<file path="src/rtl/frame_buffer_precheck_collector_pkg.sv">
// Shared types and default widths for the frame-buffer pre-check collector slice.
package fb_precheck_pkg;

   localparam int PRECHECKLEN_DEFAULT = 8;
   localparam int ID_W                = 4;
   localparam int COLOUR_W            = 6;
   localparam int CNT_W               = 4;

   typedef enum logic {
      SYNC  = 1'b0,
      ACCUM = 1'b1
   } fsm_state_t;

   typedef struct packed {
      logic                valid;
      logic [ID_W-1:0]     id;
      logic [COLOUR_W-1:0] colour;
      logic [3:0]          slot;
   } precheck_hit_t;

endpackage

</file>
<file path="src/rtl/frame_buffer_precheck_collector_if.sv">
// Bundle between the pre-check counter/entity hit source (master) and the collector (slave).
interface frame_buffer_precheck_collector_if #(
   parameter int ID_W     = fb_precheck_pkg::ID_W,
   parameter int COLOUR_W = fb_precheck_pkg::COLOUR_W,
   parameter int CNT_W    = fb_precheck_pkg::CNT_W
);
   logic [3:0]          buffer_counter;
   logic                buffer_reset;
   logic                hit_in;
   logic [ID_W-1:0]     hit_id;
   logic [COLOUR_W-1:0] hit_colour;

   logic                out_valid;
   logic                out_hit;
   logic [ID_W-1:0]     out_id;
   logic [COLOUR_W-1:0] out_colour;
   logic [3:0]          out_slot;
   logic [CNT_W-1:0]    out_hit_count;
   logic                out_collision;
   logic                overrun;

   modport master (
      output buffer_counter, buffer_reset, hit_in, hit_id, hit_colour,
      input  out_valid, out_hit, out_id, out_colour, out_slot,
             out_hit_count, out_collision, overrun
   );

   modport slave (
      input  buffer_counter, buffer_reset, hit_in, hit_id, hit_colour,
      output out_valid, out_hit, out_id, out_colour, out_slot,
             out_hit_count, out_collision, overrun
   );
endinterface

</file>
<file path="src/rtl/frame_buffer_precheck_collector_accumulator.sv">
// First-hit capture and saturating hit counter for one pre-check window; clear wins over en.
module precheck_hit_accumulator
   import fb_precheck_pkg::*;
(
   input  logic                clk,
   input  logic                clear,
   input  logic                en,
   input  logic [ID_W-1:0]     hit_id,
   input  logic [COLOUR_W-1:0] hit_colour,
   input  logic [3:0]          slot,
   output precheck_hit_t       held_p0,
   output logic [CNT_W-1:0]    count_p0
);

   always_ff @(posedge clk) begin
      if (clear) begin
         held_p0  <= '0;
         count_p0 <= '0;
      end else if (en) begin
         // Lowest slot wins, so only the first hit of the window is kept.
         if (!held_p0.valid)
            held_p0 <= '{valid: 1'b1, id: hit_id, colour: hit_colour, slot: slot};
         if (count_p0 != '1)
            count_p0 <= count_p0 + 1'b1;
      end
   end

endmodule

</file>
<file path="src/rtl/frame_buffer_precheck_collector.sv">
// Collects per-slot hits into one registered snapshot per window.
// Optional sticky protocol check enabled by PRECHECK_OVERRUN_DET_EN.
module frame_buffer_precheck_collector #(
   parameter int PRECHECKLEN = fb_precheck_pkg::PRECHECKLEN_DEFAULT,
   parameter int ID_W        = fb_precheck_pkg::ID_W,
   parameter int COLOUR_W    = fb_precheck_pkg::COLOUR_W,
   parameter int CNT_W       = fb_precheck_pkg::CNT_W
) (
   input logic                              clk,
   input logic                              reset,
   frame_buffer_precheck_collector_if.slave bus
);
   import fb_precheck_pkg::*;

   fsm_state_t       state;
   precheck_hit_t    acc_hit_p0;
   logic [CNT_W-1:0] acc_count_p0;
   logic             slot_valid;
   logic             commit;
   logic             accum_en;
   logic             acc_clear;

   assign slot_valid = bus.buffer_counter < 4'(PRECHECKLEN);
   assign commit     = (state == ACCUM) && bus.buffer_reset;
   // A hit arriving with the commit pulse is dropped; slot 0 counts on the SYNC exit cycle.
   assign accum_en   = bus.hit_in && slot_valid && !commit &&
                       ((state == ACCUM) || (bus.buffer_counter == 4'd0));
   assign acc_clear  = reset || commit;

   precheck_hit_accumulator u_acc (
      .clk        (clk),
      .clear      (acc_clear),
      .en         (accum_en),
      .hit_id     (bus.hit_id),
      .hit_colour (bus.hit_colour),
      .slot       (bus.buffer_counter),
      .held_p0    (acc_hit_p0),
      .count_p0   (acc_count_p0)
   );

   // Snapshot stage: outputs change only at a commit edge
   always_ff @(posedge clk) begin
      if (reset) begin
         state             <= SYNC;
         bus.out_valid     <= 1'b0;
         bus.out_hit       <= 1'b0;
         bus.out_id        <= '0;
         bus.out_colour    <= '0;
         bus.out_slot      <= '0;
         bus.out_hit_count <= '0;
         bus.out_collision <= 1'b0;
      end else begin
         bus.out_valid <= 1'b0;
         case (state)
            SYNC: begin
               if (bus.buffer_counter == 4'd0)
                  state <= ACCUM;
            end
            ACCUM: begin
               if (bus.buffer_reset) begin
                  bus.out_valid     <= 1'b1;
                  bus.out_hit       <= acc_hit_p0.valid;
                  bus.out_id        <= acc_hit_p0.id;
                  bus.out_colour    <= acc_hit_p0.colour;
                  bus.out_slot      <= acc_hit_p0.slot;
                  bus.out_hit_count <= acc_count_p0;
                  bus.out_collision <= acc_count_p0 >= CNT_W'(2);
               end
            end
            default: state <= SYNC;
         endcase
      end
   end

`ifdef PRECHECK_OVERRUN_DET_EN
   always_ff @(posedge clk) begin
      if (reset)
         bus.overrun <= 1'b0;
      else if ((bus.buffer_reset && (bus.buffer_counter != 4'(PRECHECKLEN))) ||
               (bus.buffer_counter > 4'(PRECHECKLEN)))
         bus.overrun <= 1'b1;
   end
`else
   assign bus.overrun = 1'b0;
`endif

endmodule
</file>
<file path="src/flat_wrapper.sv">
// flat-port wrapper written by rule: the top's interface ports become plain ports
module frame_buffer_precheck_collector_flat import fb_precheck_pkg::*;
#(
   parameter int PRECHECKLEN = fb_precheck_pkg::PRECHECKLEN_DEFAULT,
   parameter int ID_W        = fb_precheck_pkg::ID_W,
   parameter int COLOUR_W    = fb_precheck_pkg::COLOUR_W,
   parameter int CNT_W       = fb_precheck_pkg::CNT_W
)
  (clk, reset, bus_buffer_counter, bus_buffer_reset, bus_hit_in, bus_hit_id, bus_hit_colour, bus_out_valid, bus_out_hit, bus_out_id, bus_out_colour, bus_out_slot, bus_out_hit_count, bus_out_collision, bus_overrun);
  frame_buffer_precheck_collector_if #(.ID_W(ID_W), .COLOUR_W(COLOUR_W), .CNT_W(CNT_W)) bus_i ();
  input logic clk;
  input logic reset;
  input wire logic [$bits(bus_i.buffer_counter)-1:0] bus_buffer_counter;
  input wire logic [$bits(bus_i.buffer_reset)-1:0] bus_buffer_reset;
  input wire logic [$bits(bus_i.hit_in)-1:0] bus_hit_in;
  input wire logic [$bits(bus_i.hit_id)-1:0] bus_hit_id;
  input wire logic [$bits(bus_i.hit_colour)-1:0] bus_hit_colour;
  output wire logic [$bits(bus_i.out_valid)-1:0] bus_out_valid;
  output wire logic [$bits(bus_i.out_hit)-1:0] bus_out_hit;
  output wire logic [$bits(bus_i.out_id)-1:0] bus_out_id;
  output wire logic [$bits(bus_i.out_colour)-1:0] bus_out_colour;
  output wire logic [$bits(bus_i.out_slot)-1:0] bus_out_slot;
  output wire logic [$bits(bus_i.out_hit_count)-1:0] bus_out_hit_count;
  output wire logic [$bits(bus_i.out_collision)-1:0] bus_out_collision;
  output wire logic [$bits(bus_i.overrun)-1:0] bus_overrun;
  assign bus_i.buffer_counter = bus_buffer_counter;
  assign bus_i.buffer_reset = bus_buffer_reset;
  assign bus_i.hit_in = bus_hit_in;
  assign bus_i.hit_id = bus_hit_id;
  assign bus_i.hit_colour = bus_hit_colour;
  assign bus_out_valid = bus_i.out_valid;
  assign bus_out_hit = bus_i.out_hit;
  assign bus_out_id = bus_i.out_id;
  assign bus_out_colour = bus_i.out_colour;
  assign bus_out_slot = bus_i.out_slot;
  assign bus_out_hit_count = bus_i.out_hit_count;
  assign bus_out_collision = bus_i.out_collision;
  assign bus_overrun = bus_i.overrun;
  frame_buffer_precheck_collector #(.PRECHECKLEN(PRECHECKLEN), .ID_W(ID_W), .COLOUR_W(COLOUR_W), .CNT_W(CNT_W)) u_core (.clk(clk), .reset(reset), .bus(bus_i));
endmodule
</file>
<file path="config.mk">
export PLATFORM = asap7
export DESIGN_NAME = frame_buffer_precheck_collector_flat
export DESIGN_NICKNAME = d
export VERILOG_FILES = /design/src/rtl/frame_buffer_precheck_collector_pkg.sv /design/src/rtl/frame_buffer_precheck_collector_if.sv /design/src/rtl/frame_buffer_precheck_collector_accumulator.sv /design/src/rtl/frame_buffer_precheck_collector.sv /design/src/flat_wrapper.sv
export SDC_FILE = /design/constraint.sdc
export NUM_CORES = 1
export LEC_CHECK = 0
export ABC_CLOCK_PERIOD_IN_PS = 325
export CAP_MARGIN = 20
export CORE_ASPECT_RATIO = 0.5
export CORE_MARGIN = 1
export CORE_UTILIZATION = 60
export CORNER = TC
export CTS_BUF_LIST = BUFx4_ASAP7_75t_R BUFx8_ASAP7_75t_R
export DETAILED_ROUTE_END_ITERATION = 10
export DONT_BUFFER_PORTS = 1
export PLACE_DENSITY = 0.78
export SLEW_MARGIN = 25
export SYNTH_ARGS = -nofsm -noshare
export SYNTH_HDL_FRONTEND = slang
export SYNTH_SLANG_ARGS = --single-unit
</file>
<file path="constraint.sdc">
# times in ps, capacitances in fF
create_clock -name clk -period 325 [get_ports clk]
set_input_delay 16.25 -clock clk [delete_from_list [all_inputs] [get_ports clk]]
set_output_delay 16.25 -clock clk [all_outputs]
set_load 2 [all_outputs]
</file>
# Yosys cells after proc, flatten, opt, wreduce, memory -nomap -nowiden
# Index checks and enable logic that the tools add are counted.
word_totals:
  output_inout_bits: 22
  input_bits: 18
  word_cells: 34
  ff_bits: 41
op_classes:
  n_bitwise: 2
  eq_ne: 1
  magnitude_cmp: 2
  mux: 3
  n_addsub: 1
  n_reduce_logical: 12
op_table:
  columns: ["cell", "n"]
  rows:
  - ["2-bit AND reduction", 3]
  - ["4-bit by 1-bit adder with 4-bit output, second input constant", 1]
  - ["4-bit by 2-bit greater-or-equal comparator with 1-bit output, second input constant", 1]
  - ["1-bit logical AND", 4]
  - ["4-bit zero test", 1]
  - ["4-bit < comparator, second input constant", 1]
  - ["4-bit inequality test, second input constant", 1]
  - ["1-bit 2-to-1 mux", 3]
  - ["1-bit logical OR", 2]
  - ["1-bit inverter", 2]
  - ["2-bit OR reduction", 1]
  - ["1-bit zero test", 1]

# Depth between registers and ports, before layout
# Gate-level depths: netlist of run 1.
depth:
  depth_word: 5
  ltp_mapped: 6
  depth_no_buf: 4

# By module
# Synthesis of run 1 repeated with hierarchy kept, for this count alone.
unflattened:
  cells_unflattened: 164
  hier_area_um2: 23.153
by_module_without_submodules:
  columns: ["module", "area_per_inst_um2", "seq_area_each_um2", "cells_per_inst", "n_inst"]
  rows:
  - ["frame_buffer_precheck_collector", 12.043, 6.415, 81, 1]
  - ["precheck_hit_accumulator", 11.110, 5.540, 83, 1]

# Worst setup path before layout of run 1
# No wires, ideal clock.
synth_path:
  path_kind: "flip-flop to flip-flop"
  from: "reg u_core.state"
  to: "reg u_core.u_acc.held_p0[4] (netlist name)"
  setup_ps: 17.1
  arrival_time_ps: 220.7
  t_required_ps: 307.9
  period_less_slack_ps: 237.7
  path_stages_with_launch: 6
  n_path_buf: 2
  path_slack_ps: 87.3
  cell_sequence: "DFFHQNx1 > OA211x2 > BUFx2 > BUFx2 > AND5x1 > AO21x2"
synth_via:
  elab_chain_cells: 5
  elab_cells_between_ends: 7
  cone_classes: "7 x reduce/logical"
synth_lines:
  columns: ["item", "line_no", "rtl"]
  rows:
  - ["start, declared", "frame_buffer_precheck_collector.sv:15", "fsm_state_t state;"]
  - ["start signal, assigned", "frame_buffer_precheck_collector.sv:44", "state <= SYNC;"]
  - ["start signal, assigned", "frame_buffer_precheck_collector.sv:57", "state <= ACCUM;"]
  - ["start signal, assigned", "frame_buffer_precheck_collector.sv:70", "default: state <= SYNC;"]
  - ["1-bit logical AND", "frame_buffer_precheck_collector.sv:24", "assign commit = (state == ACCUM) && bus.buffer_reset;"]
  - ["1-bit zero test", "frame_buffer_precheck_collector.sv:26", "assign accum_en = bus.hit_in && slot_valid && !commit &&"]
  - ["1-bit logical AND (2 in a row)", "frame_buffer_precheck_collector.sv:26", null]
  - ["2-bit AND reduction (no source line)", null, null]
  - ["end signal, assigned", "frame_buffer_precheck_collector_accumulator.sv:22", "held_p0 <= '{valid: 1'b1, id: hit_id, colour: hit_colour, slot: slot};"]
  - ["end, declared", "frame_buffer_precheck_collector_accumulator.sv:11", "output precheck_hit_t held_p0,"]
# Several ways; a longest one is shown, not always the timed one.
# A chain may end at the register's enable or synchronous reset.

# Worst setup path after layout of run 1
layout_path:
  from: "reg u_core.state"
  to: "reg u_core.u_acc.held_p0[5] (netlist name)"
# The elaborated chain is that of the path after synthesis.

==> results of run 1 <==
## final timing paths
check                            endpoint               startpoint  slack [ps]  depth (start not counted)
setup / recovery  u_core.u_acc.held_p0[5]             u_core.state          59                          5
hold / removal     u_core.bus.out_slot[1]                    reset           2                          3
setup reg to reg  u_core.u_acc.held_p0[5]             u_core.state          59                          5
hold reg to reg    u_core.bus.out_slot[1]  u_core.u_acc.held_p0[1]          51                          1
## cells in the mapped netlist (all sizes together) (2+ instances only)
cell	number
AND3	2
AND4	2
AND5	14
AO21	14
AO22	4
AOI21	2
AOI211	2
BUF	13
DFFHQN	41
INV	31
NAND2	2
NOR2	15
OA211	2
OAI22	16
OR3	3
OR4	3
## area by class of cell
cell class	instances	area [µm²]	area share [%]
multi-input combinational	85	9.89	36.2
tap	32	0.933	3.42
clock inverter	3	0.204	0.747
sequential	41	12.0	43.8
timing repair buffer	32	2.42	8.86
clock buffer	5	0.510	1.87
inverter	31	1.36	4.97
tie	1	0.0437	0.160
## stage by stage
stage                     hold slack (ps)  area [µm²]  setup slack [ps]  power, W  utilization (%)
after floorplan                      13.5        24.3              87.3  0.000171                -
after global placement               14.0        24.4              84.5  0.000170             63.0
after detailed placement             14.5        24.4              77.8  0.000170             63.0
after CTS                            1.51        27.3              63.2  0.000250             70.5
after global routing                0.455        27.3              50.6  0.000256             70.5
final                                2.08        27.3              59.1  0.000249             70.5
## cell families after synthesis
family,count (synthesis),synth area share (%)
compound gates,43,23.0
buf+inv,44,9.86
flops,41,49.3
other cells,1,0.180
simple gates,42,17.7
## report_power, final
group          switching, W  leakage, nW  internal [W]
logic             0.0000104         13.6    0.00000616
registers        0.00000147         8.97      0.000150
clock network     0.0000497        0.801     0.0000312
## registers in the layout, summed over array words and instances (netlist names)
signal and flops:
u_core.bus.out_hit_count 4, u_core.bus.out_colour 6, u_core.bus.out_slot 4, u_core.u_acc.held_p0 15, u_core.bus.out_valid 1, u_core.bus.out_id 4, u_core.bus.out_hit 1, u_core.bus.out_collision 1
u_core.state 1, u_core.u_acc.count_p0 4
## worst reg2reg max path, stage delays in order, from the launching register on
cell,delay (ps)
DFFHQNx1,75
INVx1,29
AOI21x1,60
AND5x1,56
BUFx2,21
AO21x2,15
## layer usage
| metal | vias up | track usage [%] | share of wire [%] |
|---|---|---|---|
| M6 | 0 | 0 | 0 |
| M3 | 110 | 13.0 | 44 |
| M7 | - | 0 | 0 |
| M1 | 645 | - | - |
| M4 | 33 | 3.35 | 9.4 |
| M2 | 804 | 16.0 | 39 |
| M5 | 0 | 4.12 | 7.9 |
## cell usage in the layout, fill, tap and decap left out, drive strengths merged, types with 2 or more instances in the layout
master | Yosys | routed
AND4 | 2 | 2
AO22 | 4 | 4
AOI21 | 2 | 2
AO21 | 14 | 14
DFFHQN | 41 | 41
AOI211 | 2 | 2
NAND2 | 2 | 2
OR3 | 3 | 3
OAI22 | 16 | 16
BUF | 13 | 37
OA211 | 2 | 2
INV | 31 | 34
OR4 | 3 | 3
AND3 | 2 | 2
NOR2 | 15 | 15
AND5 | 14 | 14
==> flow_summary.toml, run 1 <==
[outcome]
status = "complete, no violations"

[floorplan]
die_x_um = 11.0
initial_core_util_pct = 62.7
die_area_um2 = 71.4
rows = 16
die_y_um = 6.50
coreArea_um2 = 38.7
io_pins = 40

[placed_design]
placed_cells = 192
hpwl_um = 262
port_buffers = 0
gp_congestion = 0.545

[sta]
period_minus_slack_ps = 266
max_slew.worst_pin.slew_ps = 111
fin_skew_ps = 2.69
fmax_mhz = 3760
rsz0062_at_grt = "no"
tns_ps = 0
finalHoldViolCount = 0
fin_crit_sh_pct = 81.8
slew_viol_final = 0
relSlewSlack_pct = 65.2
setup_viol = 0

[logic_synthesis]
synth_top_area_cell = "DFFHQNx1"
netlist_area_um2 = 24.3
yosysUniqueCellTypes = 26
yosysWarnings = 1
synth_top_area_share_pct = 49.3
ys_seq_elements = 41
syn_area_per_cell_um2 = 0.142
ys_seq_area_share_pct = 49.3
synth_nets = 189
ys.flop_type = "DFFHQNx1"
syn_inst = 171
synth_area_leaders = "DFFHQNx1 (49%), OAI22x1 (9.6%), AND5x1 (6.7%)"
async_reset_ff_share_pct = 0

[setup_path]
worstPathRequired_ps = 370
cp_top_family = "flip-flops"
crit_chain = "INVx1, AOI21x1, AND5x1, BUFx2, AO21x2"
cp.arrival_ps = 311
slowest_delay_ps = 75
cp_max_fo = 19
critPathSlowestCell = "DFFHQNx1"
endpoint_kind = "flop"
cp-start-kind = "flop"
critical_path_class = "flop to flop"
cp_num_buf_inv = 2

[cts]
cts_tree = "done"
cts_setup_buffers = 0
cts.clk_slew.worst_paths_ps = 25
cts-root-buf = "BUFx4"
cts-resized-gates = 0
cts_buffer_depth = 2
hold_buffers = 30
cts_buffers = 5
clock-sinks = 41
clk_latency_ps = 56
htreeDepth = 2

[detailed_routing]
ant_nets = 0
vias = 1592
m2Wirelength_um = 156
drtPass1Iterations = 4
post_drt_wl_per_cell_um = 1.75
route.m4.wl_um = 38
remaining_drc_errors = 0
viasPerCell = 6.92
wl_um = 403
dr.first_iter.drc_count = 27
wl_m3_um = 176

[finish]
drive_gt1_share_pct = 29.3
area_growth_pct = 12.6
n_fill_cell = 190
layout.cells.non_filler = 230
fin_nets = 215
antenna_cells = 0

[global_routing]
first_global_vias = 1529
grt_pass1_wl_um = 664
overflow = 0
grt_max_degree = 34
grt_usage_pct = 7.34

[power_and_ir_drop]
leakagePower_nw = 23.4
peakVddDrop_v = 0.00275
power.density_nw_per_um2 = 9120

[run]
max-cap-violations = 0

[hold_path]
hold_path_class = "input pin to flop"
Power figures use the tool's default switching activity.
==> run 2, diff against run 1 <==
--- a/config.mk
+++ b/config.mk
@@ -5,16 +5,16 @@
 export SDC_FILE = /design/constraint.sdc
 export NUM_CORES = 1
 export LEC_CHECK = 0
-export ABC_CLOCK_PERIOD_IN_PS = 325
+export ABC_CLOCK_PERIOD_IN_PS = 240
 export CAP_MARGIN = 20
 export CORE_ASPECT_RATIO = 0.5
 export CORE_MARGIN = 1
-export CORE_UTILIZATION = 60
+export CORE_UTILIZATION = 58
 export CORNER = TC
 export CTS_BUF_LIST = BUFx4_ASAP7_75t_R BUFx8_ASAP7_75t_R
 export DETAILED_ROUTE_END_ITERATION = 10
 export DONT_BUFFER_PORTS = 1
-export PLACE_DENSITY = 0.78
+export PLACE_DENSITY = 0.79
 export SLEW_MARGIN = 25
 export SYNTH_ARGS = -nofsm -noshare
 export SYNTH_HDL_FRONTEND = slang
==> constraint.sdc (replaced) <==
# times in ps, capacitances in fF
create_clock -name clk -period 240 [get_ports clk]
set_input_delay 12 -clock clk [delete_from_list [all_inputs] [get_ports clk]]
set_output_delay 12 -clock clk [all_outputs]
set_load 2 [all_outputs]
==> run 2 against run 1 <==
Against the previous run:
- flip-flop and latch count did not move
- sequential power rose by 35%
- clock skew fell by 0.19 ps
- final area rose by 2.6%
- first-iteration DRC count rose by 41%
- die area rose by 2.6%
- register-to-register slack got worse by 52 ps
- cell count rose by 2.6%
- critical path type unchanged
==> flow_summary.toml, run 2 (synthesis results as in run 1) <==
[setup_path]
cp.arrival_ps = 278
worstPathRequired_ps = 285
rrSetupSlack_ps = 7
endpoint_kind = "flop"
cp-start-kind = "flop"
critical_path_class = "flop to flop"
cp_max_fo = 14

[placed_design]
gp_congestion = 0.540
port_buffers = 0
hpwl_um = 288

[detailed_routing]
ant_nets = 0
m2Wirelength_um = 147
remaining_drc_errors = 0
dr.first_iter.drc_count = 38
wl_m3_um = 192
vias = 1677
wl_um = 424
viasPerCell = 7.11
drtPass1Iterations = 4
route.m4.wl_um = 52
post_drt_wl_per_cell_um = 1.80

[cts]
cts.clk_slew.worst_paths_ps = 22
htreeDepth = 2
cts_buffers = 5
clock-sinks = 41
cts-resized-gates = 0
clk_latency_ps = 56
cts_setup_buffers = 0
cts-root-buf = "BUFx4"
cts_buffer_depth = 2
cts_tree = "done"

[sta]
max_slew.worst_pin.slew_ps = 82.9
finalHoldViolCount = 0
period_minus_slack_ps = 233
slew_viol_final = 0
fin_crit_sh_pct = 97.2
fmax_mhz = 4290
rsz0062_at_grt = "no"
fin_skew_ps = 2.50
setup_viol = 0
tns_ps = 0
relSlewSlack_pct = 74.1

[hold_path]
hold_path_class = "input pin to flop"

[power_and_ir_drop]
peakVddDrop_v = 0.00355
leakagePower_nw = 23.7
power.density_nw_per_um2 = 12900
p_total_w = 0.000362

[finish]
antenna_cells = 0
n_fill_cell = 188
ff_latch_area_um2 = 12.0
area_growth_pct = 15.4
fin_nets = 221
drive_gt1_share_pct = 31.4
largest_register_ffs = 15
final_cell_mix = "DFFHQNx1 (41), BUFx2 (32), INVx1 (31), OAI22x1 (16), NOR2x1 (15)"
regMostFlops = "u_core.u_acc.held_p0"
multi_input_area_um2 = 9.89
final_common_cell = "DFFHQNx1"
reg_top3 = "u_core.u_acc.held_p0 x15, u_core.bus.out_colour x6"

[floorplan]
die_y_um = 6.57
io_pins = 40
rows = 16
coreArea_um2 = 39.2
die_area_um2 = 73.3
die_x_um = 11.1
initial_core_util_pct = 61.9

[global_routing]
first_global_vias = 1687
grt_max_degree = 20
overflow = 0
grt_usage_pct = 7.63
grt_pass1_wl_um = 706

[outcome]
status = "complete, no violations"

[run]
max-cap-violations = 0
-- run 2: cell types whose count changed in the layout (fill, tap and decap cells not counted) --
cell   delta
INVx3     -2
BUFx8     +2
BUFx2     +2
BUFx3     +4
-- run 2: critical path, cell delays in order, from the launching register on --
cell and delay [ps]:
DFFHQNx1 75, INVx1 28, AOI21x1 47, AND5x1 52
AO21x2 20
-- run 2: cell type report --
type                            instances  share of cell area, %
Timing Repair Buffer                   38                   10.4
Clock buffer                            7                   3.07
Tap cell                               32                   3.33
Tie cell                                1                  0.156
Clock inverter                          1                  0.208
Sequential cell                        41                   42.7
Inverter                               31                   4.84
Multi-Input combinational cell         85                   35.3
-- run 2: report_power, final --
part,total [W],internal (W),switching (W)
Clock,0.000130,0.0000665,0.0000635
Combinational,0.0000276,0.0000119,0.0000157
Sequential,0.000205,0.000203,0.00000157
Total,0.000362,0.000282,0.0000808
-- run 2: per-stage QoR --
| stage | utilization, % | instances | area, µm² | hold WS (ps) | setup slack, ps |
|---|---|---|---|---|---|
| floorplan | - | 171 | 24.3 | 9.23 | 2.27 |
| global placement | 63.2 | 196 | 24.8 | 9.82 | 14.1 |
| finish | 71.5 | 236 | 28.0 | 1.67 | 6.84 |
| global route | 71.5 | 236 | 28.0 | 1.98 | 1.82 |
| detailed placement | 63.2 | 196 | 24.8 | 9.91 | 7.72 |
| CTS | 71.5 | 236 | 28.0 | 0.251 | 9.40 |
-- run 2: worst paths after layout --
check                                 from                       end  cells after the start
hold reg to reg   u_core.bus.out_collision  u_core.bus.out_collision                      1
setup reg to reg              u_core.state   u_core.u_acc.held_p0[0]                      4
setup / recovery              u_core.state   u_core.u_acc.held_p0[0]                      4
hold / removal                       reset              u_core.state                      4
-- run 2: repair_timing --
item	in CTS	in global routing
endpoints found under the setup margin	0	0
hold endpoints to repair	34	0
hold buffers	32	0
-- run 2: layer usage --
layer  up-vias  share of wire (%)  GRT usage [%]
M1         657                  -              -
M2         859                 35           15.3
M3         125                 45           14.9
M4          36                 12           3.48
M5           0                7.5           3.76
M6           0                  0              0
M7           -                  0              0
==> run 3, diff against run 2 <==
--- a/config.mk
+++ b/config.mk
@@ -15,6 +15,7 @@
 export DETAILED_ROUTE_END_ITERATION = 10
 export DONT_BUFFER_PORTS = 1
 export PLACE_DENSITY = 0.79
+export RECOVER_POWER = 100
 export SLEW_MARGIN = 25
 export SYNTH_ARGS = -nofsm -noshare
 export SYNTH_HDL_FRONTEND = slang
==> run 3 against run 2 <==
Against the previous run:
- non-clock buffer count stayed put
- total power hardly changed
- global-route usage stayed put
- worst hold slack hardly changed
- sequential share of layout area hardly changed
- core utilization hardly changed
- critical path depth stayed put
- critical path type unchanged
- via count hardly changed
==> flow_summary.toml, run 3 (synthesis results as in run 1) <==
[setup_path]
cp_top_family = "flip-flops"
crit_chain = "INVx1, AOI21x1, AND5x1, AO21x2"
endpoint_kind = "flop"
critical_path_class = "flop to flop"
cp-start-kind = "flop"
cp.arrival_ps = 278
critPathSlowestCell = "DFFHQNx1"
cp_max_fo = 14
slowest_delay_ps = 75
worstPathRequired_ps = 285
cp_num_buf_inv = 1

[floorplan]
rows = 16
io_pins = 40
die_x_um = 11.1
initial_core_util_pct = 61.9
coreArea_um2 = 39.2
die_area_um2 = 73.3
die_y_um = 6.57

[cts]
cts-root-buf = "BUFx4"
cts-resized-gates = 0
clock-sinks = 41
cts_buffer_depth = 2
cts_setup_buffers = 0
clk_latency_ps = 56
cts_buffers = 5
htreeDepth = 2
cts_tree = "done"
hold_buffers = 32
cts.clk_slew.worst_paths_ps = 22

[detailed_routing]
drtPass1Iterations = 4
ant_nets = 0
post_drt_wl_per_cell_um = 1.80
vias = 1678
wl_um = 424
viasPerCell = 7.11
dr.first_iter.drc_count = 38
remaining_drc_errors = 0

[global_routing]
grt_pass1_wl_um = 706
overflow = 0
grt_usage_pct = 7.63
grt_max_degree = 20
first_global_vias = 1687

[sta]
rsz0062_at_grt = "no"
tns_ps = 0
slew_viol_final = 0
fmax_mhz = 4300
setup_viol = 0
max_slew.worst_pin.slew_ps = 81.9
relSlewSlack_pct = 74.4
fin_crit_sh_pct = 96.9
fin_skew_ps = 2.50
fin_ws_ps = 7.37
period_minus_slack_ps = 233
finalHoldViolCount = 0
whs_ps = 1.66

[power_and_ir_drop]
combPwrFrac_pct = 7.6
p_sw_w = 0.0000807
intPower_w = 0.000282
power.density_nw_per_um2 = 12900
leakagePower_nw = 23.6
swShare_pct = 22.3
peakVddDrop_v = 0.00355
seqPwrFrac_pct = 56.5
p_clk_share_pct = 35.9

[finish]
regMostFlops = "u_core.u_acc.held_p0"
area_growth_pct = 15.4
drive_gt1_share_pct = 31.4
largest_register_ffs = 15
final_common_cell = "DFFHQNx1"
antenna_cells = 0
fin_nets = 221
final_cell_mix = "DFFHQNx1 (41), BUFx2 (33), INVx1 (31), OAI22x1 (16), NOR2x1 (15)"
reg_top3 = "u_core.u_acc.held_p0 x15, u_core.bus.out_colour x6"
n_fill_cell = 187
final_core_util_pct = 71.4

[run]
max-cap-violations = 0

[placed_design]
hpwl_um = 288
dpl_worst_slack_ps = 7.72
port_buffers = 0
gp_congestion = 0.540

[outcome]
status = "complete, no violations"

[hold_path]
hold_path_class = "input pin to flop"
run 3: cell types whose count changed in the layout (fill, tap and decap cells not counted):
| cell | delta |
|---|---|
| BUFx2 | +1 |
| BUFx3 | -1 |
run 3: routing by layer:
layer | GRT usage, % | up-vias | wire [µm]
M1 | - | 657 | -
M2 | 15.3 | 858 | 146
M3 | 14.9 | 127 | 192
M4 | 3.48 | 36 | 52
M5 | 3.76 | 0 | 32
M6 | 0 | 0 | 0
M7 | 0 | - | 0
run 3: layout make-up:
class	count	area [µm²]	share of cell area, %
timing repair buffer	38	2.90	10.4
tie	1	0.0437	0.156
multi-input combinational	85	9.89	35.3
inverter	31	1.36	4.84
tap	32	0.933	3.33
sequential	41	12.0	42.7
clock buffer	7	0.860	3.07
clock inverter	1	0.0583	0.208
run 3: power groups by stage:
| stage | registers (W) | logic [W] | clock network (W) |
|---|---|---|---|
| after floorplan | 0.000213 | 0.0000176 | 0 |
| after global placement | 0.000213 | 0.0000182 | 0 |
| after detailed placement | 0.000214 | 0.0000185 | 0 |
| after CTS | 0.000205 | 0.0000273 | 0.000131 |
| after global routing | 0.000205 | 0.0000285 | 0.000137 |
| final | 0.000205 | 0.0000274 | 0.000130 |
run 3: through the flow:
step                power (W)  instances  instance area (µm²)
global placement     0.000232        196                 24.8
finish               0.000362        236                 28.0
CTS                  0.000363        236                 28.0
detailed placement   0.000232        196                 24.8
floorplan            0.000231        171                 24.3
global route         0.000370        236                 28.0
run 3: path summary, 6_finish.rpt:
kind / from / endpoint / slack, ps / depth (start not counted)
worst max-delay path: u_core.state / u_core.u_acc.held_p0[0] / 7 / 4
worst min register to register: u_core.bus.out_collision / u_core.bus.out_collision / 52 / 1
worst min-delay path: reset / u_core.state / 2 / 4
worst max register to register: u_core.state / u_core.u_acc.held_p0[0] / 7 / 4
run 3: tightest hold or removal path, delay by kind of cell:
family	cells	cell delay, ps
simple gates	1	11
buf+inv	3	50
